## src/rtl/fft_frame_sequencer.sv

```systemverilog
// Frame sequencer for a 2048-point streaming FFT core: one cfg beat, N packed sample beats, then wait for the output frame.
// Optional watchdog in FILL/DRAIN is enabled by defining FFT_FRAME_TIMEOUT_EN.
//   state | meaning
//   IDLE  | waiting for i_start
//   CFG   | one unconditional direction beat to the core
//   GAP   | CFG_GAP idle cycles before data
//   FILL  | samples pass straight through to the core, counting beats
//   DRAIN | waiting for the core's output tlast
//   DONE  | one-cycle completion pulse, then CFG (continuous) or IDLE
module fft_frame_sequencer #(
  parameter int LOGS_FFT_LEN = 11,
  parameter int INPUT_WIDTH  = 16,
  parameter int DATAIN_WIDTH = 16,
  parameter int CFG_GAP      = 2
) (
  input  logic                      i_aclk,
  input  logic                      i_aresetn,
  input  logic                      i_start,
  input  logic                      i_cont,
  input  logic                      i_fwd,
  input  logic                      i_smp_valid,
  input  logic [INPUT_WIDTH-1:0]    i_smp_data,
  output logic                      o_smp_ready,
  output logic                      o_cfg_tvalid,
  output logic                      o_cfg_tdata,
  output logic                      o_data_tvalid,
  output logic [2*DATAIN_WIDTH-1:0] o_data_tdata,
  output logic                      o_data_tlast,
  input  logic                      i_data_tready,
  input  logic                      i_out_tvalid,
  input  logic                      i_out_tlast,
  input  logic [2:0]                i_alm,
  output logic                      o_busy,
  output logic                      o_frame_done,
  output logic [15:0]               o_frame_cnt,
  output logic                      o_err,
  output logic [2:0]                o_err_code
);

  typedef enum logic [2:0] {
    S_IDLE, S_CFG, S_GAP, S_FILL, S_DRAIN, S_DONE
  } state_t;

  localparam logic [LOGS_FFT_LEN-1:0] LAST_BEAT = '1;

  state_t                  state, state_nxt;
  logic [LOGS_FFT_LEN-1:0] beat_cnt;
  logic [7:0]              gap_cnt;
  logic                    fwd;
  logic                    beat_acc;
  logic                    timeout;
  logic [2:0]              alm_hit;
  logic signed [DATAIN_WIDTH-1:0] re_lane;

  assign beat_acc = (state == S_FILL) && i_smp_valid && i_data_tready;
  assign alm_hit  = (state != S_IDLE) ? i_alm : 3'b000;
  assign re_lane  = DATAIN_WIDTH'($signed(i_smp_data));

`ifdef FFT_FRAME_TIMEOUT_EN
  logic [15:0] wd_cnt;
  logic        wd_run;
  logic        progress;

  assign wd_run   = (state == S_FILL) || (state == S_DRAIN);
  assign progress = beat_acc || ((state == S_DRAIN) && i_out_tvalid);
  // Fires on the 65535th consecutive cycle without progress.
  assign timeout  = wd_run && !progress && (wd_cnt == 16'd1);

  always_ff @(posedge i_aclk) begin
    if (!i_aresetn)              wd_cnt <= '1;
    else if (!wd_run || progress) wd_cnt <= '1;
    else if (wd_cnt != 16'd0)    wd_cnt <= wd_cnt - 16'd1;
  end
`else
  assign timeout = 1'b0;
`endif

  always_ff @(posedge i_aclk) begin
    if (!i_aresetn) state <= S_IDLE;
    else            state <= state_nxt;
  end

  always_comb begin
    state_nxt = state;
    case (state)
      S_IDLE:  if (i_start) state_nxt = S_CFG;
      S_CFG:   state_nxt = (CFG_GAP == 0) ? S_FILL : S_GAP;
      S_GAP:   if (gap_cnt == 8'd0) state_nxt = S_FILL;
      S_FILL:  if (beat_acc && (beat_cnt == LAST_BEAT)) state_nxt = S_DRAIN;
      S_DRAIN: if (i_out_tvalid && i_out_tlast) state_nxt = S_DONE;
      S_DONE:  state_nxt = i_cont ? S_CFG : S_IDLE;
      default: state_nxt = S_IDLE;
    endcase
    if (timeout) state_nxt = S_IDLE;
  end

  always_comb begin
    o_cfg_tvalid  = 1'b0;
    o_cfg_tdata   = 1'b0;
    o_smp_ready   = 1'b0;
    o_data_tvalid = 1'b0;
    o_data_tdata  = '0;
    o_data_tlast  = 1'b0;
    o_frame_done  = 1'b0;
    o_busy        = (state != S_IDLE);
    case (state)
      S_CFG: begin
        o_cfg_tvalid = 1'b1;
        o_cfg_tdata  = fwd;
      end
      S_FILL: begin
        o_smp_ready   = i_data_tready;
        o_data_tvalid = i_smp_valid;
        o_data_tdata  = {{DATAIN_WIDTH{1'b0}}, re_lane};
        o_data_tlast  = (beat_cnt == LAST_BEAT);
      end
      S_DONE:  o_frame_done = 1'b1;
      default: ;
    endcase
  end

  always_ff @(posedge i_aclk) begin
    if (!i_aresetn) begin
      fwd         <= 1'b0;
      gap_cnt     <= '0;
      beat_cnt    <= '0;
      o_frame_cnt <= '0;
      o_err       <= 1'b0;
      o_err_code  <= '0;
    end else begin
      if ((state == S_IDLE) && i_start) fwd <= i_fwd;

      if (state == S_CFG)                             gap_cnt <= 8'(CFG_GAP - 1);
      else if ((state == S_GAP) && (gap_cnt != 8'd0)) gap_cnt <= gap_cnt - 8'd1;

      // Counter wraps to 0 on the last beat, ready for the next frame.
      if (state != S_FILL) beat_cnt <= '0;
      else if (beat_acc)   beat_cnt <= beat_cnt + 1'b1;

      if (state == S_DONE) o_frame_cnt <= o_frame_cnt + 16'd1;

      if ((state == S_IDLE) && i_start) begin
        o_err      <= 1'b0;
        o_err_code <= '0;
      end else begin
        o_err      <= o_err | (|alm_hit) | timeout;
        o_err_code <= o_err_code | alm_hit | {timeout, 2'b00};
      end
    end
  end

endmodule

```

## config.mk

```make
export PLATFORM = ihp-sg13g2
export DESIGN_NAME = fft_frame_sequencer
export DESIGN_NICKNAME = d
export VERILOG_FILES = /design/src/rtl/fft_frame_sequencer.sv
export SDC_FILE = /design/constraint.sdc
export NUM_CORES = 1
export LEC_CHECK = 0
export ABC_AREA = 1
export BUFFER_PORTS_ARGS = -buffer_cell sg13g2_buf_2
export CAP_MARGIN = 20
export CORE_MARGIN = 20
export CORE_UTILIZATION = 46
export CTS_CLUSTER_DIAMETER = 150
export DETAILED_ROUTE_END_ITERATION = 16
export GPL_ROUTABILITY_DRIVEN = 1
export GPL_TIMING_DRIVEN = 0
export MAX_ROUTING_LAYER = Metal4
export PLACE_DENSITY = 0.78
export SYNTH_ARGS = -nofsm -noshare
export SYNTH_HDL_FRONTEND = slang
export SYNTH_SLANG_ARGS = --single-unit
```

## constraint.sdc

```tcl
create_clock -name i_aclk -period 1.42 [get_ports i_aclk]
set_input_delay 0 -clock i_aclk [delete_from_list [all_inputs] [get_ports i_aclk]]
set_output_delay 0 -clock i_aclk [all_outputs]
set_load 0.05 [all_outputs]
```

==> results of run 1 <==
-- synth_stat cells, drive strengths merged --
master	number
nand2	24
nor3	30
buf	19
inv	36
a21o	1
nand3	7
nand4	3
nand2b	6
tielo	1
xor2	1
tiehi	1
nor2	49
nor2b	24
dfrbpq	43
a21oi	20
and2	3
o21ai	8
-- layout make-up --
type	instances	share of cell area, %
sequential	43	37.0
tie	59	7.49
multi-input combinational	176	28.5
timing repair buffer	96	18.0
clock inverter	5	0.476
buffer	19	2.44
clock buffer	9	2.28
inverter	36	3.78
-- power breakdown --
| group | internal [W] | switching (W) |
|---|---|---|
| registers | 0.00179 | 0.0000474 |
| clock network | 0.000243 | 0.000269 |
| logic | 0.000352 | 0.000662 |
-- routing by layer --
layer	up-vias	global-route usage, %	wire length (um)
Metal1	1163	-	-
Metal2	905	18.0	4980
Metal3	21	9.97	3510
Metal4	0	0.161	123
Metal5	-	-	0
-- worst max-delay path, delay by kind of cell, from the launching register on --
family,cells,cell delay [ns]
AND/OR/NAND/NOR,9,1.02
flip-flops,1,0.20
buffers and inverters,1,0.03
-- cell families after synthesis --
logic type / Yosys count / share of synthesized area [%]
buffers and inverters: 55 / 8.55
flip-flops: 43 / 53.1
other: 2 / 0.366
AND/OR/NAND/NOR: 146 / 30.9
XOR/XNOR: 1 / 0.366
AO/OA/AOI/OAI: 29 / 6.72
-- cell usage in the layout, fill, tap and decap left out, types with 11 or more instances in the layout --
| cell type | instances |
|---|---|
| nor2b_2 | 11 |
| buf_1 | 33 |
| inv_1 | 34 |
| nor2b_1 | 13 |
| nor2_1 | 37 |
| nor2_2 | 12 |
| buf_2 | 64 |
| buf_4 | 11 |
| nor3_1 | 25 |
| tielo | 16 |
| a21oi_1 | 20 |
| dfrbpq_1 | 37 |
| tiehi | 43 |
| nand2_1 | 17 |
-- metrics by stage --
| stage | cell area [sq um] | setup WS (ns) | cells | util (%) | power [W] |
|---|---|---|---|---|---|
| global placement | 5040 | -0.178 | 403 | 62.6 | 0.00268 |
| floorplan | 4400 | -0.0236 | 333 | - | 0.00248 |
| detailed placement | 5070 | -0.182 | 408 | 63.0 | 0.00272 |
| finish | 5720 | 0.0416 | 443 | 71.0 | 0.00336 |
| CTS | 5540 | -0.0538 | 441 | 68.7 | 0.00330 |
| global route | 5720 | -0.0655 | 443 | 71.0 | 0.00350 |
-- flip-flops by register name (all words and copies together), names as in the netlist --
name	count
o_frame_cnt	16
beat_cnt	11
gap_cnt	8
o_err_code	3
state	3
fwd	1
o_err	1
-- worst max path at each step --
stage	endpoint	depth (start not counted)
2_1_floorplan	o_frame_cnt[14]	9
3_3_place_gp	o_frame_cnt[14]	10
3_5_place_dp	o_frame_cnt[14]	9
4_1_cts	o_frame_cnt[14]	10
5_1_grt	o_frame_cnt[14]	10
6_report	o_frame_cnt[14]	10
-- repair_timing --
item,CTS,global route
endpoints found under the hold margin,9,0
pin swaps,10,9
gates resized for setup,21,37
setup buffers,11,4
setup endpoints to repair,16,28
hold buffers,8,0
==> results.yml, run 1 <==
run_status:
  outcome: "completed"
logic_synthesis:
  yosysSeqAreaShare_pct: 53.1
  ys_top_cells_by_area: "dfrbpq_1, nor2_1, nor3_1, nor2b_1, inv_1"
  yosys.area.top_type_share_pct: 53.1
  yosysWarnings: 1
  synth_top_area_cell: "dfrbpq_1"
  syn_inst: 276
  netlist_area_sq_um: 3970
  post_synth.cell_area_avg_sq_um: 14.4
  synth_seq_cells: 43
  yosysUniqueCellTypes: 22
clocking:
  cts_tree: "done"
  clock-sinks: 43
  clock_tree.buffer_depth: 2
  clk_pin_slew_worst_paths_ns: 0.04
  cts_root_buf: "buf_4"
  h-tree-depth: 3
  clock_latency_ns: 0.22
  numCtsBuffers: 9
cells_and_area:
  drive_gt1_share_pct: 29.8
  fill_cells: 396
  final_nets: 468
  area_growth_pct: 44.0
  diodes: 0
  multi_input_area_sq_um: 1630
  seqCellArea_sq_um: 2120
power_and_ir_drop:
  vdd_drop_max_uv: 5160
  p_per_area_nw_per_um2: 588
  leakage_nw: 180
drt:
  ant_nets: 0
  drt_iter0_drc: 57
  detail_route.first_pass.iterations: 4
  wl_per_cell_um: 19.4
  dr_total_vias: 2089
  routed_via_density: 4.72
  drc: 0
  drt_wl_total_mm: 8.61
worst_setup_path:
  rr_worst_depth: 10
  start_kind: "register"
  path_max_fanout: 5
  worstReg2RegEnd: "o_frame_cnt[14]"
  crit_top_cell: "nor2_2"
  crit_arrival_ns: 1.49
  critical-path-slowest-cell: "dfrbpq_2"
  crit_type: "register to register"
  worstPathCellList: "inv_4, nand3_1, nor2_2, nand4_1, nor3_2, nand4_1, nor3_2, and2_1, nor2_2, nor2_2"
  regToRegSetupSlack_ns: 0.04
  cp.required_ns: 1.53
  end_kind: "register"
  crit_start: "state[1]"
  critical-path-max-stage-delay_ns: 0.20
  r2r-start: "state[1]"
timing:
  worstMarginPinSlew_ns: 0.349
  setup_tns_ns: 0
  fin_crit_sh_pct: 97.1
  skew_ns: 0.00284
  rsz0062_at_grt: "true"
  setup_viol_count_final: 0
  max_freq_mhz: 725
  drv_fanout: 0
  slew_headroom_pct: 86.1
  finalMaxSlewViolations: 0
  whs_ns: 0.0165
  hold_viol_final: 0
  fin_crit_ns: 1.38
floorplan:
  die_x_um: 133
  die_y_um: 133
  start_util_pct: 49.3
  die-area_sq_um: 17700
  fp.coreArea_sq_um: 8050
  tap_cells: 0
  ioPinCount: 87
  rows: 23
global_routing:
  track_usage_pct: 9.44
  grt_max_degree: 9
  antenna_found_initial: 0
  grt_remaining_overflow: 0
  grt_pass1_vias: 2131
  grt_pass1_wl_mm: 13.3
placement:
  gp_congestion: 0.687
  dp_hpwl_mm: 6.76
  port_buffers: 70
hold_path:
  hold_path_depth: 4
  holdPathEnd: "state[2]"
  worstHoldStart: "i_out_tvalid"
  hold_class: "primary input to register"
flow_run:
  maxCapViolCount: 0
Power figures use the tool's default switching activity.
==> inputs of run 2 (changes only) <==
CORE_UTILIZATION = 35   (was 46)
PLACE_DENSITY = default   (was 0.78)
SLEW_MARGIN = 20   (was default)
==> run 2 against run 1 <==
Register-to-register slack hardly changed. Combinational power about the same. Non-clock buffer count unchanged. Total power down 0.17%. Critical path depth is the same. Count of clock-buffer cells in the layout grew 2. Global-route usage decreased by 1.5 points. Critical endpoint is now o_frame_cnt[15]. Largest power group unchanged. Highest routed layer unchanged. Critical path type unchanged. Routed wire length rose by 3.2%. Design area is 0.54% lower. Hold slack better by 0.0043 ns. Die area up 22%.
==> results.yml, run 2 (synthesis results as in run 1) <==
clocking:
  clk_pin_slew_worst_paths_ns: 0.05
  cts_tree: "done"
  clock_latency_ns: 0.23
  cts_root_buf: "buf_4"
  clock-sinks: 43
  numCtsBuffers: 9
  clock_tree.buffer_depth: 2
  h-tree-depth: 3
cells_and_area:
  diodes: 0
  fin_util_pct: 52.5
  final_cell_mix: "buf_2, tiehi, nor2_1"
  final_nets: 468
  final_common_cell: "buf_2"
  drive_gt1_share_pct: 27.9
  reg_top3: "o_frame_cnt: 16 flops, beat_cnt: 11 flops, gap_cnt: 8 flops"
  final_cell_area_sq_um: 5690
  largest_reg_flops: 16
  area_growth_pct: 43.2
  top_register: "o_frame_cnt"
global_routing:
  track_usage_pct: 7.90
  use_metal4_pct: 0.0430
  grt_max_degree: 9
  gr-usage-metal3_pct: 8.45
  grt_pass1_vias: 2068
  grt_pass1_wl_mm: 13.5
  grt_remaining_overflow: 0
  busiest_layer: "Metal2"
  antenna_found_initial: 0
  use_metal2_pct: 15.0
run_status:
  outcome: "completed"
power_and_ir_drop:
  seqPwrFrac_pct: 54.6
  power_switching_share_pct: 29.2
  vdd_drop_max_uv: 9050
  comb_power_share_pct: 29.3
  p_per_area_nw_per_um2: 590
  p_int_w: 0.00238
  clkPwrFrac_pct: 16.1
  leakage_nw: 345
  switchingPower_w: 0.000979
timing:
  fin_ws_ns: 0.0329
  fin_crit_ns: 1.39
  skew_ns: 0.00829
  max_freq_mhz: 721
  whs_ns: 0.0208
  drv_fanout: 0
  finalMaxSlewViolations: 0
  setup_viol_count_final: 0
  fin_crit_sh_pct: 97.7
  hold_viol_final: 0
  rsz0062_at_grt: "true"
  slew_headroom_pct: 87.8
  setup_tns_ns: 0
  worstMarginPinSlew_ns: 0.306
worst_setup_path:
  cp.required_ns: 1.53
  critical-path-slowest-cell: "dfrbpq_2"
  crit_start: "state[1]"
  start_kind: "register"
  critical-path-max-stage-delay_ns: 0.20
  crit_arrival_ns: 1.50
  path_max_fanout: 5
  crit_type: "register to register"
  r2r-start: "state[1]"
  critical_path.top_delay_family: "simple AND/OR/NAND/NOR gates"
  worstPathCellList: "inv_4, nand3_1, nor2_2, nand4_1, nor3_2, nand4_1, nor3_2, nand2_2, nand2b_2, nor2b_2"
  cp_num_buf_inv: 1
  end_kind: "register"
placement:
  gp_congestion: 0.628
  placed_area_sq_um: 5070
  dp_hpwl_mm: 6.84
  preCtsSetupSlack_ns: -0.213
  port_buffers: 70
flow_run:
  maxCapViolCount: 0
floorplan:
  die-area_sq_um: 21500
  die_y_um: 147
  die_x_um: 147
  ioPinCount: 87
  start_util_pct: 36.7
  rows: 27
  fp.coreArea_sq_um: 10800
  tap_cells: 0
drt:
  ant_nets: 0
  drc: 0
  detail_route.first_pass.iterations: 4
  drt_iter0_drc: 93
  dr_total_vias: 2088
  wl_per_cell_um: 20.0
  routed_via_density: 4.69
  drt_wl_total_mm: 8.89
hold_path:
  hold_class: "primary input to register"
  worstHoldStart: "i_aresetn"
run 2: final cells by class:
| type | count | area [sq um] |
|---|---|---|
| flip-flops and latches | 43 | 2120 |
| tie cells | 59 | 428 |
| clock inverters | 5 | 27.2 |
| repair buffers | 96 | 1010 |
| plain buffers | 19 | 138 |
| clock buffers | 11 | 145 |
| multi-input cells | 176 | 1610 |
| inverters | 36 | 210 |
| fillers | 655 | 5140 |
run 2: worst register-to-register path, stage by stage, from the launching register on:
cell and delay (ns):
dfrbpq_2 0.20, inv_4 0.03, nand3_1 0.12, nor2_2 0.09
nand4_1 0.16, nor3_2 0.11, nand4_1 0.15, nor3_2 0.18
nand2_2 0.10, nand2b_2 0.03, nor2b_2 0.09
run 2: power by group through the flow:
stage / registers, W / logic, W / clock network (W)
finish: 0.00183 / 0.000983 / 0.000541
global route: 0.00184 / 0.00106 / 0.000624
CTS: 0.00183 / 0.000903 / 0.000565
detailed placement: 0.00185 / 0.000861 / 0
global placement: 0.00185 / 0.000847 / 0
floorplan: 0.00190 / 0.000583 / 0
run 2: metal layers:
metal | vias to the layer above | wire (um)
Metal5 | - | 0
Metal4 | 0 | 110
Metal1 | 1169 | -
Metal3 | 24 | 3380
Metal2 | 895 | 5400
run 2: timing repair:
| item | 4_1_cts | 5_1_grt |
|---|---|---|
| setup endpoints to repair | 16 | 28 |
| pin swaps | 6 | 11 |
| hold endpoints to repair | 9 | 0 |
| hold buffers | 8 | 0 |
| setup buffers | 16 | 2 |
| gates resized for setup | 7 | 40 |
run 2: path summary, 6_finish.rpt:
check / to / slack, ns / depth (start not counted)
worst max-delay path: o_frame_cnt[15] / 0.03 / 10
worst min-delay path: o_frame_cnt[0] / 0.02 / 3
worst max register to register: o_frame_cnt[15] / 0.03 / 10
worst min register to register: o_err_code[2] / 0.30 / 2
run 2: per-stage QoR:
stage,power (W),instances
floorplan,0.00248,333
global placement,0.00270,403
detailed placement,0.00271,408
CTS,0.00330,448
global route,0.00353,445
finish,0.00336,445
==> inputs of run 3 (changes only) <==
BUFFER_PORTS_ARGS = -buffer_cell sg13g2_buf_4   (was -buffer_cell sg13g2_buf_2)
CAP_MARGIN = default   (was 20)
HOLD_SLACK_MARGIN = 0.03   (was default)
==> run 3 against run 2 <==
The flow now finishes with violations (negative setup slack). Sequential power barely moved. Critical path depth rose by 5. Register-to-register slack got worse by 0.11 ns. Non-clock buffer count rose by 13. Total power rose by 3.6%. Combinational power rose by 12%. Count of clock-buffer cells in the layout did not move. Core utilization rose by 4.5 points. Critical path type unchanged. Largest power group unchanged. Highest routed layer unchanged.
==> results.yml, run 3 (synthesis results as in run 1) <==
worst_setup_path:
  path_max_fanout: 5
  critical-path-max-stage-delay_ns: 0.22
  worstReg2RegEnd: "o_frame_cnt[5]"
  cp.required_ns: 1.52
  start_kind: "register"
  worstPathCellList: "nand3_1, nor2_2, buf_1, buf_1, buf_1, buf_1, buf_1, buf_1, buf_1, buf_1, buf_1, nand2_1, nor2b_2, nor2_1, nor3_2"
  rr_worst_depth: 15
  end_kind: "register"
  crit_top_cell: "buf_1"
  critical-path-slowest-cell: "dfrbpq_2"
  critical_path.top_delay_family: "buffers and inverters"
  crit_arrival_ns: 1.60
  regToRegSetupSlack_ns: -0.08
  crit_type: "register to register"
  r2r-start: "state[2]"
  cp_num_buf_inv: 9
  path_depth: 15
clocking:
  clock-sinks: 43
  cts_root_buf: "buf_4"
  numCtsBuffers: 9
  clk_pin_slew_worst_paths_ns: 0.05
  clock_latency_ns: 0.23
  cts_tree: "done"
  h-tree-depth: 3
  clock_tree.buffer_depth: 2
floorplan:
  rows: 27
  fp.coreArea_sq_um: 10800
  die_x_um: 147
  start_util_pct: 36.7
  die_y_um: 147
  tap_cells: 0
  ioPinCount: 87
  die-area_sq_um: 21500
global_routing:
  antenna_found_initial: 0
  grt_remaining_overflow: 0
  grt_max_degree: 9
  grt_pass1_wl_mm: 14.1
  track_usage_pct: 8.21
  grt_pass1_vias: 2176
cells_and_area:
  final_cells: 458
  final_nets: 481
  final_common_cell: "buf_4"
  largest_reg_flops: 16
  area_growth_pct: 55.4
  final_cell_mix: "buf_4, buf_1, tiehi"
  drive_gt1_share_pct: 28.8
  fin_util_pct: 57.0
  diodes: 0
  reg_top3: "o_frame_cnt: 16 flops, beat_cnt: 11 flops, gap_cnt: 8 flops"
  top_register: "o_frame_cnt"
timing:
  hold_viol_final: 0
  finalMaxSlewViolations: 0
  slew_headroom_pct: 86.2
  fin_crit_ns: 1.50
  setup_viol_count_final: 6
  fin_crit_sh_pct: 105
  worstMarginPinSlew_ns: 0.347
  skew_ns: 0.00629
  fin_ws_ns: -0.0774
  drv_fanout: 0
  setup_tns_ns: -0.317
  whs_ns: 0.0517
  rsz0062_at_grt: "true"
  max_freq_mhz: 668
placement:
  preCtsSetupSlack_ns: -0.249
  dp_cells: 408
  gp_congestion: 0.615
  port_buffers: 70
  dp_hpwl_mm: 7.12
run_status:
  outcome: "complete, but fails checks"
  violations: "negative setup slack"
power_and_ir_drop:
  vdd_drop_max_uv: 6790
  p_per_area_nw_per_um2: 564
  leakage_nw: 329
hold_path:
  worstHoldStart: "i_out_tvalid"
  hold_class: "primary input to register"
  holdPathEnd: "state[2]"
  hold_path_depth: 4
drt:
  wl_metal4_um: 136
  detail_route.first_pass.iterations: 4
  wl_metal2_mm: 5.80
  drt_wl_total_mm: 9.20
  wl_metal3_mm: 3.26
  ant_nets: 0
  drt_iter0_drc: 91
  drc: 0
  routed_via_density: 4.60
  wl_per_cell_um: 20.1
  dr_total_vias: 2106
flow_run:
  maxCapViolCount: 0
## run 3: cell type report
cell class                 instances  area, sq um
clock buffer                      11          145
multi-input combinational        176         1630
tie                               59          428
clock inverter                     5         27.2
buffer                            19          138
sequential                        43         2120
inverter                          36          210
fill                             619         4660
timing repair buffer             109         1470
## run 3: power breakdown
part / total (W) / switching (W) / internal (W)
Sequential: 0.00183 / 0.0000469 / 0.00179
Combinational: 0.00110 / 0.000669 / 0.000433
Clock: 0.000541 / 0.000282 / 0.000259
Total: 0.00348 / 0.000998 / 0.00248
## run 3: tightest hold or removal path, cell delays in order
cell and delay [ns]:
buf_4 0.06, a21oi_1 0.09, nor2_1 0.07, nor2_1 0.03
## run 3: worst max-delay path by stage
stage | from | end | slack [ns]
finish | state[2] | o_frame_cnt[5] | -0.08
global route | state[1] | o_frame_cnt[15] | -0.20
CTS | state[1] | o_frame_cnt[15] | -0.09
detailed placement | state[1] | o_frame_cnt[14] | -0.25
global placement | state[1] | o_frame_cnt[14] | -0.23
floorplan | o_frame_cnt[1] | o_frame_cnt[14] | -0.02
## run 3: repair_timing
action	CTS	global route
setup buffers	17	9
setup endpoints to repair	17	27
hold buffers	7	1
pin swaps	9	14
gates resized for setup	10	39
hold endpoints to repair	11	2
## run 3: routing by layer
layer | global-route usage (%) | vias up | part of all wire, %
Metal2 | 16.0 | 886 | 63
Metal4 | 0 | 0 | 1.5
Metal5 | - | - | 0
Metal3 | 8.55 | 24 | 35
Metal1 | - | 1196 | -
## run 3: per-stage QoR
stage	cell area [sq um]	total power, W
5_1_grt	6170	0.00365
6_report	6170	0.00348
2_1_floorplan	4400	0.00248
4_1_cts	5900	0.00338
3_5_place_dp	5460	0.00281
3_3_place_gp	5420	0.00278
